==> src/rtl/packetmem_write_adapter.sv <==
// Packet-memory write adapter: turns big-endian byte/half/word writes at any byte
// address into one or two aligned 32-bit word beats. Optional macro WRITE_ADAPTER_ERR_EN.
module packetmem_write_adapter #(
  parameter  int PACKET_BYTE_ADDR_WIDTH = 12,
  localparam int WORD_ADDR_WIDTH        = PACKET_BYTE_ADDR_WIDTH - 2
) (
  input  logic                              clk,
  input  logic                              rst,
  input  logic [PACKET_BYTE_ADDR_WIDTH-1:0] byte_wr_addr,
  input  logic [1:0]                        transfer_sz,
  input  logic [31:0]                       wr_data,
  input  logic                              in_valid,
  output logic                              in_ready,
  output logic                              mem_wr_en,
  input  logic                              mem_wr_ready,
  output logic [WORD_ADDR_WIDTH-1:0]        mem_word_addr,
  output logic [3:0]                        mem_be,
  output logic [31:0]                       mem_wr_data
`ifdef WRITE_ADAPTER_ERR_EN
  ,
  output logic                              err_illegal_sz
`endif
);

  typedef enum logic [1:0] {S_IDLE, S_LAST, S_FIRST} state_e;

  state_e                     state_q, state_d;
  logic [WORD_ADDR_WIDTH-1:0] addr_q, addr_d, addr2_q, addr2_d;
  logic [3:0]                 be_q, be_d, be2_q, be2_d;
  logic [31:0]                data_q, data_d, data2_q, data2_d;
  logic                       err_q, err_d;

  logic [1:0]                 off;
  logic [2:0]                 nbytes;
  logic [3:0]                 nmask;
  logic [31:0]                dmask;
  logic [3:0]                 shamt;
  logic [63:0]                wide;
  logic [7:0]                 be8;
  logic                       split, accept, illegal;
  logic [WORD_ADDR_WIDTH-1:0] word_a, word_b;

  assign off = byte_wr_addr[1:0];

  always_comb begin
    nbytes = 3'd1;
    nmask  = 4'b0001;
    dmask  = 32'h0000_00ff;
    case (transfer_sz)
      2'b00: begin nbytes = 3'd4; nmask = 4'b1111; dmask = 32'hffff_ffff; end
      2'b01: begin nbytes = 3'd2; nmask = 4'b0011; dmask = 32'h0000_ffff; end
      default: ;
    endcase
  end

  // Place the value in an 8-byte big-endian window starting at word A; the upper
  // half is beat 1, the lower half (if any lanes are enabled) is beat 2.
  assign shamt  = 4'd8 - {2'b00, off} - {1'b0, nbytes};
  assign wide   = {32'b0, wr_data & dmask} << {shamt, 3'b000};
  assign be8    = {4'b0000, nmask} << shamt;
  assign split  = |be8[3:0];
  assign word_a = byte_wr_addr[PACKET_BYTE_ADDR_WIDTH-1:2];
  assign word_b = word_a + {{(WORD_ADDR_WIDTH-1){1'b0}}, 1'b1};
  assign accept = in_valid && in_ready;

`ifdef WRITE_ADAPTER_ERR_EN
  assign illegal = (transfer_sz == 2'b11);
`else
  assign illegal = 1'b0;
`endif

  always_comb begin
    state_d  = state_q;
    addr_d   = addr_q;
    be_d     = be_q;
    data_d   = data_q;
    addr2_d  = addr2_q;
    be2_d    = be2_q;
    data2_d  = data2_q;
    in_ready = 1'b0;
    case (state_q)
      S_IDLE: in_ready = 1'b1;
      S_FIRST: begin
        if (mem_wr_ready) begin
          state_d = S_LAST;
          addr_d  = addr2_q;
          be_d    = be2_q;
          data_d  = data2_q;
        end
      end
      S_LAST: begin
        in_ready = mem_wr_ready;
        if (mem_wr_ready) begin
          state_d = S_IDLE;
          addr_d  = '0;
          be_d    = '0;
          data_d  = '0;
        end
      end
      default: state_d = S_IDLE;
    endcase
    // A new request can only be accepted once the held beat is gone, so it overrides.
    if (accept && !illegal) begin
      state_d = split ? S_FIRST : S_LAST;
      addr_d  = word_a;
      be_d    = be8[7:4];
      data_d  = wide[63:32];
      addr2_d = word_b;
      be2_d   = be8[3:0];
      data2_d = wide[31:0];
    end
    err_d = err_q | (accept & illegal);
  end

  always_ff @(posedge clk or posedge rst) begin
    if (rst) begin
      state_q <= S_IDLE;
      addr_q  <= '0;
      be_q    <= '0;
      data_q  <= '0;
      addr2_q <= '0;
      be2_q   <= '0;
      data2_q <= '0;
      err_q   <= 1'b0;
    end else begin
      state_q <= state_d;
      addr_q  <= addr_d;
      be_q    <= be_d;
      data_q  <= data_d;
      addr2_q <= addr2_d;
      be2_q   <= be2_d;
      data2_q <= data2_d;
      err_q   <= err_d;
    end
  end

  assign mem_wr_en     = (state_q != S_IDLE);
  assign mem_word_addr = addr_q;
  assign mem_be        = be_q;
  assign mem_wr_data   = data_q;

`ifdef WRITE_ADAPTER_ERR_EN
  assign err_illegal_sz = err_q;
`else
  logic unused_err;
  assign unused_err = err_q;
`endif

endmodule

==> config.mk <==
export PLATFORM = asap7
export DESIGN_NAME = packetmem_write_adapter
export DESIGN_NICKNAME = d
export VERILOG_FILES = /design/src/rtl/packetmem_write_adapter.sv
export SDC_FILE = /design/constraint.sdc
export NUM_CORES = 1
export LEC_CHECK = 0
export BUFFER_PORTS_ARGS = -buffer_cell BUFx2_ASAP7_75t_R
export CAP_MARGIN = 20
export CORE_ASPECT_RATIO = 1.25
export CORE_MARGIN = 2
export CORE_UTILIZATION = 52
export CORNER = TC
export DETAILED_ROUTE_END_ITERATION = 7
export PLACE_DENSITY = 0.78
export SYNTH_ARGS = -nofsm -noshare
export SYNTH_HDL_FRONTEND = slang
export SYNTH_SLANG_ARGS = --single-unit
==> constraint.sdc <==
# times in ps, capacitances in fF
create_clock -name clk -period 295 [get_ports clk]
set_clock_uncertainty 20 [all_clocks]
set_input_delay 59 -clock clk [delete_from_list [all_inputs] [get_ports clk]]
set_output_delay 59 -clock clk [all_outputs]
set_load 5 [all_outputs]
==> results.json, run 1 <==
{
  "first_pass_iters": 4,
  "dpl.hpwl_um": 1730,
  "grt_pass1_vias": 6284,
  "synth_top_cell_by_area": "DFFASRHQNx1",
  "core_area_um2": 154,
  "switching_power_w": 0.000429,
  "num_io_pins": 98,
  "drt_iter0_markers": 322,
  "hold_end": "mem_be[0]$_DFFE_PP0P_",
  "swShare_pct": 41.9,
  "min_period_ps": 296,
  "clk_pin_slew_worst_paths_ps": 26,
  "synth_ff_type": "DFFASRHQNx1",
  "antenna_cells": 0,
  "wl_m4_um": 296,
  "cts_sinks": 85,
  "worstSetupStartpointType": "flop",
  "overflow": 0,
  "ys_seq_area_share_pct": 39.2,
  "synth_area_um2": 82.2,
  "cts-root-buf": "BUFx4",
  "synth_fa_ha_area_share_pct": 0.160,
  "ant_nets": 0,
  "violations": "setup timing",
  "die_h_um": 18.1,
  "synth_top_area_share_pct": 39.2,
  "worst_ep_required_time_ps": 322,
  "synth_compound_area_share_pct": 37.2,
  "synth.avg_cell_area_um2": 0.141,
  "m4_usage_pct": 3.63,
  "via_per_inst": 7.66,
  "hold_start": "in_valid",
  "cap_violations": 0,
  "m3_wirelength_um": 1140,
  "final.setup.worst_slack_ps": -0.704,
  "power_frac_clock_pct": 19.6,
  "pwr-share-comb_pct": 45.1,
  "die-area_um2": 275,
  "synth_cell_types": 34,
  "ys_ff_latch": 85,
  "grtUsagem2_pct": 19.6,
  "intPower_w": 0.000594,
  "synthSimpleGateAreaFrac_pct": 12.3,
  "r2r.worst_path.cells": 6,
  "drive_gt1_share_pct": 35.4,
  "min_path_cells": 2,
  "status": "complete, but fails checks",
  "drc_errors": 0,
  "dp_slack_ps": -22.0,
  "dpl_cell_area_um2": 98.3,
  "maxSlewHeadroom_pct": 61.8,
  "p_seq_share_pct": 35.4,
  "routedWlPerCell_um": 2.40,
  "start_util_pct": 53.4,
  "grt_pass1_wl_um": 3360,
  "slew_violations": 0,
  "fin_tns_setup_ps": -1.75,
  "synth_xor_area_share_pct": 1.58,
  "path_class": "reg -> reg",
  "ir_worst_vdd_v": 0.00509,
  "numCtsBuffers": 9,
  "grtUsageTotal_pct": 9.46,
  "tightest_slew_ps": 122,
  "hold_viol": 0,
  "rsz0062_at_grt": "yes",
  "syn_inst": 582,
  "port_buffers": 97,
  "use_m3_pct": 20.0,
  "nets": 861,
  "vias": 7032,
  "floorplan.die.width_um": 15.2,
  "finalCritPeriodShare_pct": 100,
  "min_path_type": "in -> reg",
  "cp-end-kind": "flop",
  "final_cell_area_um2": 101,
  "ff2ff_setup_slack_ps": -0.7,
  "top_usage_layer": "M3",
  "crit_fanout": 9,
  "area_growth_pct": 23.3,
  "synth_comb_area_leader": "compound AO/OA/AOI/OAI gates",
  "clockBufferDepth": 2,
  "async_reset_ff_share_pct": 100,
  "power_density_nw_per_um2": 10100,
  "finalSetupViolCount": 3,
  "drt_wl_total_um": 2200,
  "cts_tree": "done",
  "cp.arrival_ps": 323,
  "gp_congestion": 0.591,
  "leakagePower_nw": 68.1,
  "clock_latency_ps": 66,
  "route.layer.m2.wl_um": 677,
  "clock.fmax_ghz": 3.38,
  "fp-row-count": 51,
  "synth_area_leaders": "DFFASRHQNx1 (39%), AO221x1 (6.2%), AOI21x1 (4.5%)",
  "timing.rr.end": "mem_wr_data[0]$_DFFE_PP0P_",
  "htree_levels": 3,
  "final_util_pct": 65.9,
  "yosysWarnings": 1,
  "grt_max_degree": 32,
  "r2r-start": "state_q[0]$_DFFE_PP0P_"
}
[what timing repair did]
action / in CTS / in global routing
setup buffers: 2 / 1
pin swaps: 0 / 0
hold buffers: 8 / 8
gates resized for setup: 1 / 4
hold endpoints to repair: 31 / 8
endpoints found under the setup margin: 2 / 15
[sequential cells by signal, indices dropped and copies added, names as in the netlist]
signal	cells
mem_wr_data	32
data2_q	24
addr2_q	10
mem_word_addr	10
mem_be	4
be2_q	3
state_q	2
[through the flow]
stage	hold WS, ps	cells	power [W]
global route	2.58	918	0.00106
CTS	0.0136	909	0.00102
finish	7.53	918	0.00102
detailed placement	37.3	883	0.000822
global placement	36.0	883	0.000814
floorplan	33.5	666	0.000704
[critical path, stage by stage, from the launching register on]
cell	delay (ps)
DFFASRHQNx1	73
BUFx3	30
XOR2x2	27
AND2x2	24
OR2x2	40
BUFx3	39
OAI22x1	19
[cell type report]
type	instances	area, um^2
clock buffers	11	1.17
clock inverters	5	0.423
fillers	801	52.5
inverters	80	3.51
multi-input cells	368	42.2
flip-flops and latches	85	32.2
well taps	102	2.97
tie cells	85	3.72
repair buffers	182	15.2
[per-layer routing]
metal / vias up / share of wire (%)
M7: - / 0
M6: 0 / 0
M5: 0 / 3.7
M4: 75 / 13
M3: 610 / 52
M2: 3857 / 31
M1: 2490 / -
[power by group through the flow]
stage               registers (W)  logic [W]  clock network (W)
floorplan                0.000365   0.000339                  0
global placement         0.000369   0.000446                  0
detailed placement       0.000370   0.000451                  0
CTS                      0.000361   0.000457           0.000202
global route             0.000364   0.000479           0.000213
finish                   0.000361   0.000461           0.000200
[worst max-delay path by stage]
stage | cells past startpoint | end | slack, ps | from
2_1_floorplan | 9 | mem_wr_data[10]$_DFFE_PP0P_ | -3 | byte_wr_addr[1]
6_report | 6 | mem_wr_data[0]$_DFFE_PP0P_ | -0.7 | state_q[0]$_DFFE_PP0P_
3_5_place_dp | 7 | data2_q[25]$_DFFE_PP0P_ | -22 | byte_wr_addr[0]
3_3_place_gp | 7 | data2_q[25]$_DFFE_PP0P_ | -16 | byte_wr_addr[0]
4_1_cts | 3 | mem_wr_en | -0.1 | state_q[1]$_DFFE_PP0P_
5_1_grt | 6 | mem_wr_data[0]$_DFFE_PP0P_ | -5 | state_q[0]$_DFFE_PP0P_
[Yosys cell counts, types with 6 or more instances]
cell type	n
OA21x2	17
NOR2x1	24
BUFx3	8
OR3x1	12
AND4x1	11
AO22x1	26
OAI22x1	25
OAI21x1	16
NAND2x1	12
BUFx2	31
AO21x1	41
AO32x1	17
AND2x2	25
DFFASRHQNx1	85
OA211x2	16
AO221x1	35
OA22x2	9
AOI21x1	32
INVx1	80
AND3x1	21
XOR2x2	6
[layout by cell type, fill, tap and decap left out, types with 2 or more instances in the layout]
cell type | Yosys | final
BUFx2 | 31 | 112
DFFASRHQNx1 | 85 | 85
TIEHIx1 | 1 | 85
INVx1 | 80 | 79
BUFx3 | 8 | 55
AO21x1 | 41 | 41
AO221x1 | 35 | 35
AOI21x1 | 32 | 32
AO22x1 | 26 | 26
AND2x2 | 25 | 25
OAI22x1 | 25 | 25
NOR2x1 | 24 | 24
AND3x1 | 21 | 21
OA21x2 | 17 | 17
AO32x1 | 17 | 17
OAI21x1 | 16 | 16
OA211x2 | 16 | 16
BUFx6f | 5 | 16
NAND2x1 | 12 | 12
OR3x1 | 12 | 12
AND4x1 | 11 | 11
OA22x2 | 9 | 9
BUFx4 | 0 | 9
XOR2x2 | 6 | 6
AOI22x1 | 5 | 5
AO31x2 | 5 | 5
OR2x2 | 4 | 4
AO221x2 | 3 | 3
NAND2x2 | 2 | 2
INVx3 | 0 | 2
INVx4 | 0 | 2
[cells by family after synthesis]
family          Yosys count
fa+ha+maj                 1
other cells               1
compound gates          247
simple gates            112
flops                    85
xor+xnor                  8
buf+inv                 128
Power figures use the tool's default switching activity.
==> run 2, diff against run 1 <==
--- a/config.mk
+++ b/config.mk
@@ -9,10 +9,10 @@
 export CAP_MARGIN = 20
 export CORE_ASPECT_RATIO = 1.25
 export CORE_MARGIN = 2
-export CORE_UTILIZATION = 52
+export CORE_UTILIZATION = 47
 export CORNER = TC
 export DETAILED_ROUTE_END_ITERATION = 7
-export PLACE_DENSITY = 0.78
+export PLACE_DENSITY_LB_ADDON = 0.25
 export SYNTH_ARGS = -nofsm -noshare
 export SYNTH_HDL_FRONTEND = slang
 export SYNTH_SLANG_ARGS = --single-unit
==> run 2 against run 1 <==
The flow now finishes without violations. Sequential power hardly changed. Hold slack worse by 4.8 ps. Via count is 3.1% lower. Setup slack better by 9.7 ps. Maximum frequency is 3.4% higher. Sequential cell count stayed put. Die area is 8.0% higher. Global-route usage is 0.74 points lower. Non-clock buffer count is 6 lower. Register-to-register slack better by 9.7 ps. Critical endpoint is now mem_wr_data[12]$_DFFE_PP0P_. Largest cell class unchanged. Largest power group unchanged. Highest routed layer unchanged.
==> results.json, run 2 (synthesis results as in run 1) <==
{
  "overflow": 0,
  "finalSetupViolCount": 0,
  "cp.arrival_ps": 327,
  "largest_reg_flops": 32,
  "numCtsBuffers": 9,
  "r2r.worst_path.cells": 7,
  "min_path_type": "in -> async",
  "fill_cells": 936,
  "grt_pass1_vias": 6195,
  "floorplan.die.width_um": 15.8,
  "final.setup.worst_slack_ps": 8.97,
  "fin_tns_setup_ps": 0,
  "crit_cells": 7,
  "layout_commonest_cell": "BUFx2",
  "start_util_pct": 47.9,
  "cp_slowest_cell": "DFFASRHQNx1",
  "cp_common_cell": "BUFx3",
  "nets": 855,
  "swShare_pct": 41.1,
  "finalCritPeriodShare_pct": 97.0,
  "tightest_slew_ps": 189,
  "area_growth_pct": 23.3,
  "fp-row-count": 54,
  "via_per_inst": 7.42,
  "status": "finished clean",
  "first_pass_iters": 4,
  "drive_gt1_share_pct": 34.9,
  "cts_tree": "done",
  "critPathLaunch": "state_q[0]$_DFFE_PP0P_",
  "routedWlPerCell_um": 2.35,
  "timing.rr.end": "mem_wr_data[12]$_DFFE_PP0P_",
  "final_util_pct": 59.1,
  "grt_max_degree": 86,
  "grtUsageTotal_pct": 8.71,
  "clockBufferDepth": 2,
  "clk_pin_slew_worst_paths_ps": 27,
  "drt_wl_total_um": 2160,
  "register_area_um2": 32.2,
  "ant_nets": 0,
  "drt_iter0_markers": 230,
  "cp_top_family": "flip-flops",
  "slew_violations": 0,
  "hold_viol": 0,
  "vias": 6814,
  "crit_fanout": 19,
  "cp_slowest_stage_delay_ps": 69,
  "r2r-start": "state_q[0]$_DFFE_PP0P_",
  "drc_errors": 0,
  "p_seq_share_pct": 34.9,
  "path_class": "reg -> reg",
  "dpl.hpwl_um": 1730,
  "gp_congestion": 0.619,
  "cp-end-kind": "flop",
  "ff2ff_setup_slack_ps": 9,
  "ir_worst_vdd_v": 0.00244,
  "antenna_cells": 0,
  "power_w": 0.00104,
  "worst_ep_required_time_ps": 336,
  "clock_latency_ps": 66,
  "cts-root-buf": "BUFx4",
  "cp_cell_sequence": "BUFx3 > XOR2x2 > AND2x2 > BUFx3 > NOR2x1 > OA21x2 > OR3x1",
  "pwr-share-comb_pct": 44.2,
  "critPathBufInv": 2,
  "num_io_pins": 98,
  "rsz0062_at_grt": "no",
  "intPower_w": 0.000610,
  "final_cell_area_um2": 101,
  "grt_pass1_wl_um": 3290,
  "maxSlewHeadroom_pct": 41.0,
  "cap_violations": 0,
  "leakagePower_nw": 67.8,
  "crit_end": "mem_wr_data[12]$_DFFE_PP0P_",
  "clock.fmax_ghz": 3.50,
  "port_buffers": 97,
  "power_frac_clock_pct": 20.9,
  "core_area_um2": 172,
  "die-area_um2": 297,
  "power_density_nw_per_um2": 10200,
  "multi_input_area_um2": 42.2,
  "mostFrequentLayoutCells": "BUFx2 (110), DFFASRHQNx1 (85), TIEHIx1 (85)",
  "min_period_ps": 286,
  "htree_levels": 3,
  "dp_slack_ps": -5.48,
  "worstSetupStartpointType": "flop",
  "dpl_cell_area_um2": 98.4,
  "switching_power_w": 0.000426,
  "die_h_um": 18.8,
  "cts_sinks": 85
}
[run 2: cell types whose count changed in the layout (fill, tap and decap cells not counted)]
cell    before  now
BUFx2      112  110
AND2x4       1    2
BUFx10       0    3
INVx4        2    0
INVx5        1    2
AND2x2      25   24
BUFx8        1    0
BUFx3       55   50
[run 2: per-layer routing]
| metal | vias to the layer above | GRT usage (%) | wire (um) |
|---|---|---|---|
| M5 | 0 | 3.17 | 106 |
| M1 | 2479 | - | - |
| M2 | 3731 | 18.2 | 723 |
| M3 | 521 | 17.9 | 1080 |
| M4 | 83 | 3.24 | 253 |
| M7 | - | 0 | 0 |
| M6 | 0 | 0 | 0 |
[run 2: cell type report]
class	count	share of cell area, %
flip-flops and latches	85	31.8
clock buffers	12	1.38
clock inverters	4	0.345
well taps	108	3.10
tie cells	85	3.66
multi-input cells	368	41.6
repair buffers	176	14.6
inverters	80	3.46
[run 2: repair_timing]
action,in CTS,in global routing
hold buffers,6,7
resized for setup,0,2
endpoints found under the hold margin,6,7
pin swaps,0,0
setup buffers,3,0
setup endpoints to repair,10,10
[run 2: power groups by stage]
stage               sequential [W]  clock [W]  combinational [W]
global route              0.000365   0.000230           0.000479
global placement          0.000369          0           0.000449
floorplan                 0.000365          0           0.000339
finish                    0.000362   0.000216           0.000458
CTS                       0.000362   0.000219           0.000458
detailed placement        0.000371          0           0.000453
[run 2: worst reg2reg max path: stages, from the launching register on]
cell	delay, ps
DFFASRHQNx1	69
BUFx3	27
XOR2x2	32
AND2x2	23
BUFx3	38
NOR2x1	19
OA21x2	26
OR3x1	29
[run 2: worst min path at each step]
stage	slack, ps	cells past startpoint	endpoint
floorplan	33	1	data2_q[28]$_DFFE_PP0P_
global placement	36	1	data2_q[28]$_DFFE_PP0P_
detailed placement	36	1	data2_q[28]$_DFFE_PP0P_
CTS	0.4	2	mem_wr_data[20]$_DFFE_PP0P_
global route	0.1	2	mem_wr_data[21]$_DFFE_PP0P_
finish	3	3	mem_wr_data[24]$_DFFE_PP0P_
[run 2: through the flow]
stage               hold WS, ps  std cells
floorplan                  33.5        666
global placement           36.3        886
detailed placement         36.2        886
CTS                       0.369        911
global route              0.126        918
finish                     2.76        918
==> run 3, diff against run 2 <==
==> constraint.sdc (replaced) <==
# times in ps, capacitances in fF
create_clock -name clk -period 364 [get_ports clk]
set_clock_uncertainty 20 [all_clocks]
set_input_delay 72.8 -clock clk [delete_from_list [all_inputs] [get_ports clk]]
set_output_delay 72.8 -clock clk [all_outputs]
set_load 5 [all_outputs]
==> run 3 against run 2 <==
Sequential power shrank 19%. Design area decreased by 4.6%. Core utilization decreased by 2.7 points. Final cell count down 5.6%. Highest routed layer unchanged. Global-route usage decreased by 0.062 points. Critical path depth decreased by 4.
==> results.json, run 3 (synthesis results as in run 1) <==
{
  "gp_congestion": 0.608,
  "cp-end-kind": "primary output",
  "die-area_um2": 297,
  "switching_power_w": 0.000346,
  "swShare_pct": 41.5,
  "cp.arrival_ps": 219,
  "maxSlewHeadroom_pct": 34.9,
  "antenna_cells": 0,
  "hold_ws_ps": 8.06,
  "cts_sinks": 85,
  "worst_ep_required_time_ps": 271,
  "final_cell_area_um2": 96.8,
  "ctsHoldBuffers": 0,
  "largest_reg_flops": 32,
  "drt_wl_total_um": 2140,
  "num_io_pins": 98,
  "leakagePower_nw": 61.5,
  "min_path_type": "in -> async",
  "clockBufferDepth": 2,
  "grtUsageTotal_pct": 8.65,
  "path_class": "reg -> out",
  "fin_tns_setup_ps": 0,
  "cts_tree": "done",
  "clock.fmax_ghz": 3.20,
  "htree_levels": 3,
  "first_pass_iters": 4,
  "cts-root-buf": "BUFx4",
  "grt_pass1_vias": 6087,
  "numCtsBuffers": 9,
  "intPower_w": 0.000488,
  "core_area_um2": 172,
  "ff2ff_setup_slack_ps": 63,
  "clock_latency_ps": 67,
  "pwr-share-comb_pct": 42.1,
  "dpl.hpwl_um": 1650,
  "tightest_slew_ps": 208,
  "fp-row-count": 54,
  "mostFrequentLayoutCells": "BUFx2 (97), DFFASRHQNx1 (85), TIEHIx1 (85)",
  "slew_violations": 0,
  "clk_pin_slew_worst_paths_ps": 28,
  "drc_errors": 0,
  "port_buffers": 97,
  "area_growth_pct": 17.7,
  "via_per_inst": 7.73,
  "routedWlPerCell_um": 2.47,
  "vias": 6698,
  "hold_viol": 0,
  "power_frac_clock_pct": 22.8,
  "drive_gt1_share_pct": 30.6,
  "floorplan.die.width_um": 15.8,
  "layout_commonest_cell": "BUFx2",
  "timing.rr.end": "mem_wr_data[11]$_DFFE_PP0P_",
  "r2r.worst_path.cells": 5,
  "start_util_pct": 47.9,
  "p_seq_share_pct": 35.1,
  "die_h_um": 18.8,
  "r2r-start": "state_q[0]$_DFFE_PP0P_",
  "ant_nets": 0,
  "status": "finished clean",
  "fill_cells": 968,
  "post_cts_resized": 0,
  "nets": 804,
  "cap_violations": 0,
  "finalCritPeriodShare_pct": 85.8,
  "postCtsSetupBuffers": 0,
  "rsz0062_at_grt": "no",
  "min_period_ps": 312,
  "ir_worst_vdd_v": 0.00284,
  "worstSetupStartpointType": "flop",
  "grt_pass1_wl_um": 3270,
  "overflow": 0,
  "crit_fanout": 11,
  "dpl_cell_area_um2": 94.7,
  "power_density_nw_per_um2": 8610,
  "drt_iter0_markers": 260,
  "grt_max_degree": 86,
  "finalSetupViolCount": 0
}
## run 3: cell count changes in the layout (fill, tap and decap cells not counted)
cell / delta
AND2x2: +1
AND2x4: -1
BUFx2: -13
BUFx3: -28
BUFx6f: -10
CKINVDCx5p33: +1
INVx2: -1
INVx3: -1
INVx4: +1
INVx5: -1
INVx6: +1
## run 3: final cells by class
cell class              instances  area, um^2  share of cell area [%]
inverters                      80        3.53                    3.64
clock buffers                  12        1.53                    1.58
well taps                     108        3.15                    3.25
clock inverters                 4       0.627                   0.647
multi-input cells             368        42.2                    43.6
flip-flops and latches         85        32.2                    33.3
repair buffers                125        9.87                    10.2
tie cells                      85        3.72                    3.84
## run 3: power groups by stage
stage / registers (W) / logic [W] / clock network, W
floorplan: 0.000296 / 0.000274 / 0
global placement: 0.000299 / 0.000349 / 0
detailed placement: 0.000299 / 0.000352 / 0
CTS: 0.000293 / 0.000353 / 0.000192
global route: 0.000295 / 0.000366 / 0.000203
finish: 0.000292 / 0.000351 / 0.000190
## run 3: how the worst max path moves through the flow
stage | from | to | slack, ps | cells past startpoint
global route | state_q[1]$_DFFE_PP0P_ | mem_wr_en | 40 | 3
detailed placement | byte_wr_addr[0] | mem_wr_data[5]$_DFFE_PP0P_ | 10 | 7
floorplan | rst | addr2_q[0]$_DFFE_PP0P_ | 48 | 1
CTS | state_q[1]$_DFFE_PP0P_ | mem_wr_en | 49 | 3
global placement | byte_wr_addr[0] | mem_wr_data[2]$_DFFE_PP0P_ | 14 | 7
finish | state_q[1]$_DFFE_PP0P_ | mem_wr_en | 52 | 3
## run 3: through the flow
step | utilization, % | power [W] | setup WS [ps] | cells
global route | 56.4 | 0.000864 | 40.2 | 867
floorplan | - | 0.000570 | 48.3 | 666
detailed placement | 55.2 | 0.000651 | 9.61 | 851
global placement | 55.2 | 0.000647 | 13.9 | 851
CTS | 56.4 | 0.000837 | 49.1 | 867
finish | 56.4 | 0.000834 | 51.7 | 867
## run 3: per-layer routing
layer,part of all wire (%),vias up,global-route usage (%),wire [um]
M7,0,-,0.0193,0
M2,33,3705,17.8,708
M5,4.3,0,2.77,92
M4,11,80,3.34,243
M6,0,0,0,0
M3,51,536,18.2,1100
M1,-,2377,-,-
## run 3: worst max-delay path, cell delays in order, from the launching register on
cell	delay (ps)
DFFASRHQNx1	66
BUFx3	33
NAND2x1	21
BUFx2	31
